**src/rtl/cpu_ctrl_fsm_gen2.sv**
```systemverilog
// cpu_ctrl_fsm_gen2: fetch/decode/execute sequencer for the 8-op RISC CPU.
// Multi-word fetch, mem_ready handshake with timeout, resumable halt.
module cpu_ctrl_fsm_gen2 #(
  parameter int OPW         = 3,
  parameter int FETCH_WORDS = 2,
  parameter int MAX_WAIT    = 15
) (
  input  logic           clk,
  input  logic           rst,
  input  logic           enable,
  input  logic [OPW-1:0] opcode,
  input  logic           zero,
  input  logic           mem_ready,
  input  logic           resume,
  output logic           inc_pc,
  output logic           load_pc,
  output logic           load_acc,
  output logic           load_ir,
  output logic           rd,
  output logic           wr,
  output logic           datactl_enable,
  output logic           halt,
  output logic           bus_err,
  output logic [3:0]     state_dbg
);

  localparam int IW = (FETCH_WORDS > 1) ? $clog2(FETCH_WORDS) : 1;
  localparam int WW = (MAX_WAIT > 1) ? $clog2(MAX_WAIT + 1) : 1;
  localparam logic [IW-1:0] LAST_IDX = IW'(FETCH_WORDS - 1);
  localparam logic [WW-1:0] WAIT_LIM = WW'(MAX_WAIT - 1);

  typedef enum logic [3:0] {
    S_IDLE   = 4'd0,
    S_FETCH  = 4'd1,
    S_DECODE = 4'd2,
    S_OPRD   = 4'd3,
    S_ACC    = 4'd4,
    S_WSETUP = 4'd5,
    S_WRITE  = 4'd6,
    S_JUMP   = 4'd7,
    S_SKIP   = 4'd8,
    S_HALT   = 4'd9
  } state_t;

  typedef struct packed {
    logic inc_pc;
    logic load_pc;
    logic load_acc;
    logic load_ir;
    logic rd;
    logic wr;
    logic dctl;
    logic halt;
  } out_t;

  localparam out_t O_NONE  = 8'b0000_0000;
  localparam out_t O_FETCH = 8'b0001_1000;
  localparam out_t O_INC   = 8'b1000_0000;
  localparam out_t O_RD    = 8'b0000_1000;
  localparam out_t O_ACC   = 8'b0010_1000;
  localparam out_t O_WSET  = 8'b0000_0010;
  localparam out_t O_WRITE = 8'b0000_0110;
  localparam out_t O_JUMP  = 8'b0100_0000;
  localparam out_t O_HALT  = 8'b0000_0001;

  state_t        r_state;
  out_t          r_o;
  logic [IW-1:0] r_idx;
  logic [IW-1:0] r_skip;
  logic [WW-1:0] r_wait;
  logic          r_bus_err;

  state_t        w_nxt_state;
  out_t          w_nxt_o;
  logic [IW-1:0] w_nxt_idx;
  logic [IW-1:0] w_nxt_skip;
  logic [WW-1:0] w_nxt_wait;
  logic          w_nxt_berr;

  logic [OPW-1:0] w_hi;
  logic [2:0]     w_op;
  logic           w_legacy;
  logic           w_hlt;
  logic           w_alu;
  logic           w_sta;
  logic           w_jmp;
  logic           w_skip;
  logic           w_tmo;

  // opcode classes; codes with upper bits set fall through as NOP
  always_comb begin
    w_hi     = opcode >> 3;
    w_op     = opcode[2:0];
    w_legacy = (w_hi == '0);
    w_hlt    = w_legacy && (w_op == 3'd0);
    w_alu    = w_legacy && (w_op >= 3'd2) && (w_op <= 3'd5);
    w_sta    = w_legacy && (w_op == 3'd6);
    w_jmp    = w_legacy && (w_op == 3'd7);
    w_skip   = w_legacy && (w_op == 3'd1) && zero;
    w_tmo    = (MAX_WAIT > 0) && (r_wait == WAIT_LIM);
  end

  // next state and next registered outputs for the state being entered
  always_comb begin
    w_nxt_state = r_state;
    w_nxt_o     = O_NONE;
    w_nxt_idx   = r_idx;
    w_nxt_skip  = r_skip;
    w_nxt_wait  = '0;
    w_nxt_berr  = r_bus_err;
    if (!enable) begin
      w_nxt_state = S_IDLE;
      w_nxt_idx   = '0;
      w_nxt_skip  = '0;
    end else begin
      case (r_state)
        S_IDLE: begin
          w_nxt_state = S_FETCH;
          w_nxt_o     = O_FETCH;
          w_nxt_idx   = '0;
        end
        S_FETCH: begin
          if (mem_ready) begin
            if (r_idx == LAST_IDX) begin
              w_nxt_state = S_DECODE;
              w_nxt_o     = O_INC;
              w_nxt_idx   = '0;
            end else begin
              w_nxt_o        = O_FETCH;
              w_nxt_o.inc_pc = 1'b1;
              w_nxt_idx      = r_idx + IW'(1);
            end
          end else if (w_tmo) begin
            w_nxt_state = S_HALT;
            w_nxt_o     = O_HALT;
            w_nxt_berr  = 1'b1;
          end else begin
            w_nxt_o    = O_FETCH;
            w_nxt_wait = r_wait + WW'(1);
          end
        end
        S_DECODE: begin
          unique case (1'b1)
            w_hlt: begin
              w_nxt_state = S_HALT;
              w_nxt_o     = O_HALT;
            end
            w_alu: begin
              w_nxt_state = S_OPRD;
              w_nxt_o     = O_RD;
            end
            w_sta: begin
              w_nxt_state = S_WSETUP;
              w_nxt_o     = O_WSET;
            end
            w_jmp: begin
              w_nxt_state = S_JUMP;
              w_nxt_o     = O_JUMP;
            end
            w_skip: begin
              w_nxt_state = S_SKIP;
              w_nxt_o     = O_INC;
              w_nxt_skip  = LAST_IDX;
            end
            default: begin
              w_nxt_state = S_FETCH;
              w_nxt_o     = O_FETCH;
              w_nxt_idx   = '0;
            end
          endcase
        end
        S_OPRD: begin
          if (mem_ready) begin
            w_nxt_state = S_ACC;
            w_nxt_o     = O_ACC;
          end else if (w_tmo) begin
            w_nxt_state = S_HALT;
            w_nxt_o     = O_HALT;
            w_nxt_berr  = 1'b1;
          end else begin
            w_nxt_o    = O_RD;
            w_nxt_wait = r_wait + WW'(1);
          end
        end
        S_ACC, S_JUMP: begin
          w_nxt_state = S_FETCH;
          w_nxt_o     = O_FETCH;
          w_nxt_idx   = '0;
        end
        S_WSETUP: begin
          w_nxt_state = S_WRITE;
          w_nxt_o     = O_WRITE;
        end
        S_WRITE: begin
          if (mem_ready) begin
            w_nxt_state = S_FETCH;
            w_nxt_o     = O_FETCH;
            w_nxt_idx   = '0;
          end else if (w_tmo) begin
            w_nxt_state = S_HALT;
            w_nxt_o     = O_HALT;
            w_nxt_berr  = 1'b1;
          end else begin
            w_nxt_o    = O_WRITE;
            w_nxt_wait = r_wait + WW'(1);
          end
        end
        S_SKIP: begin
          if (r_skip != '0) begin
            w_nxt_o    = O_INC;
            w_nxt_skip = r_skip - IW'(1);
          end else begin
            w_nxt_state = S_FETCH;
            w_nxt_o     = O_FETCH;
            w_nxt_idx   = '0;
          end
        end
        S_HALT: begin
          if (resume && !r_bus_err) begin
            w_nxt_state = S_FETCH;
            w_nxt_o     = O_FETCH;
            w_nxt_idx   = '0;
          end else begin
            w_nxt_o = O_HALT;
          end
        end
        default: begin
          w_nxt_state = S_IDLE;
          w_nxt_idx   = '0;
          w_nxt_skip  = '0;
        end
      endcase
    end
  end

  // state, counters and outputs all advance on the falling edge
  always_ff @(negedge clk or posedge rst) begin
    if (rst) begin
      r_state   <= S_IDLE;
      r_o       <= O_NONE;
      r_idx     <= '0;
      r_skip    <= '0;
      r_wait    <= '0;
      r_bus_err <= 1'b0;
    end else begin
      r_state   <= w_nxt_state;
      r_o       <= w_nxt_o;
      r_idx     <= w_nxt_idx;
      r_skip    <= w_nxt_skip;
      r_wait    <= w_nxt_wait;
      r_bus_err <= w_nxt_berr;
    end
  end

  assign inc_pc         = r_o.inc_pc;
  assign load_pc        = r_o.load_pc;
  assign load_acc       = r_o.load_acc;
  assign load_ir        = r_o.load_ir;
  assign rd             = r_o.rd;
  assign wr             = r_o.wr;
  assign datactl_enable = r_o.dctl;
  assign halt           = r_o.halt;
  assign bus_err        = r_bus_err;
  assign state_dbg      = r_state;

endmodule

```
**config.mk**
```make
export PLATFORM = ihp-sg13g2
export DESIGN_NAME = cpu_ctrl_fsm_gen2
export DESIGN_NICKNAME = d
export VERILOG_FILES = /design/src/rtl/cpu_ctrl_fsm_gen2.sv
export SDC_FILE = /design/constraint.sdc
export NUM_CORES = 1
export LEC_CHECK = 0
export ABC_AREA = 1
export BUFFER_PORTS_ARGS = -buffer_cell sg13g2_buf_4
export CAP_MARGIN = 20
export CORE_UTILIZATION = 25
export CTS_CLUSTER_DIAMETER = 150
export CTS_CLUSTER_SIZE = 7
export DETAILED_ROUTE_END_ITERATION = 12
export HOLD_SLACK_MARGIN = 0.02
export PLACE_DENSITY_LB_ADDON = 0.08
export SLEW_MARGIN = 20
export SYNTH_ARGS = -nofsm -noshare
export SYNTH_HDL_FRONTEND = slang
export SYNTH_SLANG_ARGS = --single-unit
```
**constraint.sdc**
```tcl
create_clock -name clk -period 1.12 [get_ports clk]
set_input_delay 0.112 -clock clk [delete_from_list [all_inputs] [get_ports clk]]
set_output_delay 0.112 -clock clk [all_outputs]
set_load 0.02 [all_outputs]
```
==> results.py, run 1 <==
metrics = {
    "yosys": {
        "post_synth_instance_area_um2": 2140,
        "yosysWarnings": 1,
        "synth.largest_area_cell": "sg13g2_dfrbpq_1",
        "postSynthNetCount": 174,
        "yosysUniqueCellTypes": 20,
        "synth_top_cell_area_share": 0.435,
        "ys_ff_latch": 19,
        "yosysSeqAreaShare": 0.435,
        "syn-instance-count": 165,
        "syn-mean-instance-area_um2": 13.0,
        "top_area_cells_in_the_synthesized_netlist": "sg13g2_dfrbpq_1 44%, sg13g2_nand2_1 15%, sg13g2_nor2_1 8.5%, sg13g2_inv_1 5.1%, sg13g2_nand3_1 5.1%",
    },
    "die": {
        "core_area_um2": 8360,
        "die_width_um": 127,
        "start_util": 0.256,
        "die_y_um": 127,
        "tapcell.inserted": 0,
        "floorplan.rows": 24,
        "io_pins": 22,
        "dieArea_um2": 16200,
    },
    "timing": {
        "fin_ws_ns": -0.0311,
        "fin_skew_ns": 0.00942,
        "maxSlewViolCount": 0,
        "finalHoldViolations": 0,
        "rsz0062_at_grt": "yes",
        "tightestPinTransition_ns": 0.164,
        "max_fanout_violation_count": 0,
        "report.final.setup_viol": 11,
        "timing.max_slew.rel_slack": 0.935,
    },
    "detailed_routing": {
        "post-route-drc-count": 0,
        "drtIter0Drc": 66,
        "dr_wl_metal4_um": 37,
        "route.final.wire_length_um": 5090,
        "drt-vias-per-instance": 4.84,
        "detailroute.via_count": 1273,
        "detailedRoute.firstPassIterationCount": 4,
        "wl_per_cell_um": 19.4,
        "ant_nets": 0,
        "detail_route.wirelength.metal2_um": 2990,
        "routed-wl-metal3_um": 2070,
    },
    "worst_setup_path": {
        "r2r_start": "state_dbg[3]",
        "worstPathCellList": "buf_16 -> nor4_2 -> nor2_2 -> nor2_2 -> nand2b_1 -> nand2_1 -> nand2_1",
        "r2r.worst_path.cells": 10,
        "critPathArrivalTime_ns": 0.66,
        "worstPathMaxFanout": 4,
        "crit_cells": 7,
        "worst-endpoint-required_ns": 0.63,
        "r2r_setup_slack_ns": 0.04,
        "reg2reg_to": "r_skip",
        "slowest_delay_ns": 0.18,
        "timing.critical_path.to": "r_skip",
        "cpLargestDelayFamily": "simple AND/OR/NAND/NOR gates",
        "critical_path.startpoint_type": "input pin",
        "worst_setup_path_end_kind": "flop",
        "critPathLaunch": "opcode[1]",
        "setup.worst_path.class": "in2reg",
        "crit_buf_inv": 1,
        "slowest_stage": "sg13g2_nor4_2",
    },
    "pwr": {
        "seq_power_share": 0.448,
        "switchingPower_mw": 0.712,
        "power.leakage_nw": 323,
        "p_total_mw": 2.43,
        "power_density_nw_per_um2": 681,
        "worst_ir_drop_vdd_mv": 8.14,
        "power_report.internal_total_mw": 1.71,
        "swShare": 0.294,
        "pwr-share-clk": 0.192,
        "combinationalPowerShare": 0.360,
    },
    "clock_tree": {
        "clock-root-buffer": "sg13g2_buf_4",
        "htree_num_levels": 2,
        "clock_tree.buffer_depth": 2,
        "clock_sink_count": 19,
        "clock_latency_ns": 0.19,
        "cts-buffers-inserted": 5,
        "cts.clk_slew.worst_paths_ns": 0.02,
        "cts.hold.buffers_added": 0,
        "clock_tree_from_tritoncts": "done",
    },
    "grt": {
        "first_global_vias": 1356,
        "grt-ovfl-total": 0,
        "grt_usage": 0.0445,
        "maximum_number_of_pins_on_one_net_before_global_route_repair": 9,
        "grt_first_pass_wirelength_um": 8070,
        "grt_antenna_before_repair": 0,
    },
    "hold_path": {
        "hold_path_class": "reg2reg",
    },
    "place": {
        "port_buffers": 21,
        "detailed_placement_hpwl_um": 3960,
        "routabilityCongestion": 0.464,
        "placedInstanceArea_um2": 2820,
    },
    "cells_and_area": {
        "post_route_cells_drive_above_1_share": 0.411,
        "synthToLayoutAreaGrowth_pct": 66.6,
        "utilization": 0.426,
        "design.final.nets": 273,
        "stdcell_area_um2": 3560,
        "ant_diodes": 0,
    },
    "flow_run": {
        "cap_violations": 0,
    },
    "status": {
        "outcome": "finished, violations left",
        "violations": "negative setup slack",
    },
}
through the flow:
step | setup TNS (ns) | hold WS [ns] | setup WS, ns | instances
6_report | -0.174 | 0.279 | -0.0311 | 263
5_1_grt | -0.852 | 0.304 | -0.0689 | 263
4_1_cts | -0.284 | 0.285 | -0.0315 | 256
3_5_place_dp | -4.02 | 0.277 | -0.361 | 226
3_3_place_gp | -3.98 | 0.270 | -0.304 | 226
2_1_floorplan | -0.670 | 0.259 | -0.132 | 165
cells in the mapped netlist (all sizes together):
cell type,count
nand4,3
a21oi,5
dfrbpq,19
nor2b,5
nor4,1
nor3,6
nand2b,5
o21ai,2
nand3,12
xnor2,1
nor2,32
nand2,49
xor2,1
inv,22
buf,2
how the worst min path moves through the flow:
stage | startpoint | endpoint | slack [ns] | cells after the start
2_1_floorplan | r_wait[0] | r_wait[0] | 0.26 | 1
3_3_place_gp | r_wait[0] | r_wait[0] | 0.27 | 1
3_5_place_dp | r_wait[0] | r_wait[0] | 0.28 | 1
4_1_cts | r_wait[0] | r_wait[0] | 0.28 | 1
5_1_grt | r_wait[0] | r_wait[0] | 0.30 | 1
6_report | r_wait[0] | r_wait[0] | 0.28 | 1
cell usage in the layout (no fill, tap or decap), types with 2 or more instances in the layout:
| master | n |
|---|---|
| sg13g2_buf_8 | 20 |
| sg13g2_nand2b_1 | 4 |
| sg13g2_dfrbpq_2 | 9 |
| sg13g2_nand4_1 | 3 |
| sg13g2_dfrbpq_1 | 10 |
| sg13g2_inv_1 | 30 |
| sg13g2_a21oi_1 | 3 |
| sg13g2_a21oi_2 | 2 |
| sg13g2_nor2_1 | 12 |
| sg13g2_inv_2 | 6 |
| sg13g2_buf_16 | 4 |
| sg13g2_inv_4 | 2 |
| sg13g2_nor3_2 | 5 |
| sg13g2_buf_2 | 7 |
| sg13g2_nand3_1 | 12 |
| sg13g2_inv_8 | 3 |
| sg13g2_buf_4 | 10 |
| sg13g2_nor2b_2 | 3 |
| sg13g2_nand2_1 | 34 |
| sg13g2_nor2b_1 | 2 |
| sg13g2_o21ai_1 | 2 |
| sg13g2_nor2_2 | 20 |
| sg13g2_nand2_2 | 15 |
| sg13g2_buf_1 | 40 |
kinds of logic (layout without fill, tap and decap cells):
logic type                Yosys count  count (layout)  synth area share
AOI/OAI and AO/OA                   7               7            0.0297
xor gates and xnor gates            2               2            0.0136
buffers and inverters              24             122            0.0857
DFF                                19              19             0.435
and+or+nand+nor                   113             113             0.435
routing by layer:
layer / vias up / GRT usage / part of all wire
Metal2: 537 / 0.112 / 0.59
Metal3: 10 / 0.0709 / 0.41
Metal4: 0 / 0 / 0.0073
Metal1: 726 / - / -
Metal5: - / 0 / 0
final cells by class:
class | instances | area, um2
Clock buffer | 5 | 72.6
Clock inverter | 20 | 109
Fill cell | 558 | 4800
Inverter | 21 | 174
Multi-Input combinational cell | 122 | 1180
Sequential cell | 19 | 947
Timing Repair Buffer | 76 | 1080
power by group through the flow:
stage / Sequential (mW) / Clock (mW) / Combinational [mW]
floorplan: 1.11 / 0.0760 / 0.390
global placement: 1.09 / 0.0760 / 0.634
detailed placement: 1.09 / 0.0760 / 0.628
CTS: 1.08 / 0.473 / 0.797
global route: 1.09 / 0.539 / 0.958
finish: 1.09 / 0.466 / 0.874
repair_timing:
action                                  in CTS  in global routing
gates cloned                                 0                  0
resized for setup                           52                 26
setup buffers                                6                  8
endpoints found under the setup margin      25                 29
pin swaps                                   23                 20
Power figures use the tool's default switching activity.
==> run 2, diff against run 1 <==
Settings changed: REMOVE_ABC_BUFFERS from default to 1.
==> results.py, run 2 (synthesis gave the netlist of run 1 again) <==
metrics = {
    "status": {
        "violations": "negative setup slack",
        "outcome": "finished, violations left",
    },
    "grt": {
        "grt_first_pass_wirelength_um": 8140,
        "first_global_vias": 1318,
        "grt_usage": 0.0453,
        "maximum_number_of_pins_on_one_net_before_global_route_repair": 9,
        "grt_antenna_before_repair": 0,
        "grt-ovfl-total": 0,
    },
    "detailed_routing": {
        "drt-vias-per-instance": 5.02,
        "routed-wl-metal3_um": 2060,
        "route.top_layer_used": "Metal5",
        "wl_per_cell_um": 19.8,
        "ant_nets": 0,
        "post-route-drc-count": 0,
        "drtIter0Drc": 122,
        "dr_wl_metal4_um": 175,
        "detail_route.wirelength.metal2_um": 2970,
        "detailedRoute.firstPassIterationCount": 4,
        "route.final.wire_length_um": 5210,
        "detailroute.via_count": 1320,
    },
    "timing": {
        "maxSlewViolCount": 0,
        "tightestPinTransition_ns": 0.170,
        "fin_skew_ns": 0.0100,
        "max_fanout_violation_count": 0,
        "finalHoldViolations": 0,
        "timing.max_slew.rel_slack": 0.932,
        "setup_tns_ns": -0.457,
        "rsz0062_at_grt": "yes",
        "hold-worst-slack_ns": 0.281,
        "fin_ws_ns": -0.0550,
        "report.final.setup_viol": 19,
    },
    "place": {
        "placed_cells_incl_taps": 217,
        "routabilityCongestion": 0.467,
        "placedInstanceArea_um2": 2660,
        "port_buffers": 21,
        "post-place-ws_ns": -0.379,
        "detailed_placement_hpwl_um": 3760,
    },
    "cells_and_area": {
        "final_cells": 263,
        "layout_commonest_cell": "sg13g2_buf_1",
        "utilization": 0.424,
        "synthToLayoutAreaGrowth_pct": 65.8,
        "layout_common_cells": "41 x sg13g2_buf_1, 33 x sg13g2_nand2_1, 32 x sg13g2_inv_1",
        "post_route_cells_drive_above_1_share": 0.380,
        "nFillCells": 553,
        "ant_diodes": 0,
        "stdcell_area_um2": 3540,
        "design.final.nets": 273,
    },
    "pwr": {
        "power_density_nw_per_um2": 681,
        "p_total_mw": 2.41,
        "worst_ir_drop_vdd_mv": 6.06,
        "power.leakage_nw": 326,
    },
    "clock_tree": {
        "clock_sink_count": 19,
        "clock_tree_from_tritoncts": "done",
        "clock_latency_ns": 0.20,
        "clock_tree.buffer_depth": 2,
        "cts-buffers-inserted": 5,
        "cts.clk_slew.worst_paths_ns": 0.02,
        "clock-root-buffer": "sg13g2_buf_4",
        "htree_num_levels": 2,
    },
    "die": {
        "die_width_um": 127,
        "start_util": 0.256,
        "io_pins": 22,
        "die_y_um": 127,
        "core_area_um2": 8360,
        "floorplan.rows": 24,
        "tapcell.inserted": 0,
        "dieArea_um2": 16200,
    },
    "worst_setup_path": {
        "worstPathCellList": "buf_16 -> nor3_2 -> buf_1 -> nand3_1 -> buf_4 -> nand3_1",
        "slowest_stage": "sg13g2_nor3_2",
        "slowest_delay_ns": 0.14,
        "critical_path.startpoint_type": "input pin",
        "worst-endpoint-required_ns": 0.62,
        "critical-path-top-cell-by-count": "sg13g2_nand3_1",
        "critPathArrivalTime_ns": 0.68,
        "worst_setup_path_end_kind": "flop",
        "crit_buf_inv": 3,
        "cpLargestDelayFamily": "buffers and inverters",
        "worstPathMaxFanout": 4,
        "setup.worst_path.class": "in2reg",
    },
    "hold_path": {
        "hold_path_class": "reg2reg",
    },
    "flow_run": {
        "cap_violations": 0,
    },
}
## run 2: cell count changes in the layout (fill, tap and decap cells not counted), moves of 2 or more
cell / change
sg13g2_buf_2: -4
sg13g2_nor3_2: -3
sg13g2_buf_8: +2
sg13g2_nor3_1: +3
sg13g2_inv_8: -2
sg13g2_inv_1: +2
## run 2: repair_timing
item,CTS,global route
endpoints found under the hold margin,0,0
gates resized for setup,51,37
pin swaps,15,17
hold buffers,0,0
setup buffers,13,11
endpoints found under the setup margin,29,30
gates cloned,0,0
## run 2: final timing paths
kind	from	to	slack (ns)	depth (start not counted)
hold reg to reg	r_wait[0]	r_wait[0]	0.28	1
setup / recovery	mem_ready	halt	-0.06	6
setup reg to reg	state_dbg[2]	state_dbg[0]	0.03	9
hold / removal	r_wait[0]	r_wait[0]	0.28	1
max in group asynchronous	rst	datactl_enable	0.22	3
min in group asynchronous	rst	load_acc	0.78	2
## run 2: area by class of cell
class	count	area, um2	share of cell area
timing repair buffer	76	1110	0.314
clock inverter	20	109	0.0307
clock buffer	5	72.6	0.0205
sequential	19	945	0.267
multi-input combinational	122	1150	0.325
inverter	21	152	0.0430
## run 2: metal layers
metal / global-route usage / vias up
Metal5: 0 / -
Metal4: 0.00118 / 2
Metal3: 0.0689 / 34
Metal2: 0.117 / 562
Metal1: - / 722
## run 2: where the power goes
group	switching (mW)	internal (mW)	total, mW
Clock	0.248	0.220	0.468
Sequential	0.0451	1.04	1.09
Combinational	0.409	0.448	0.857
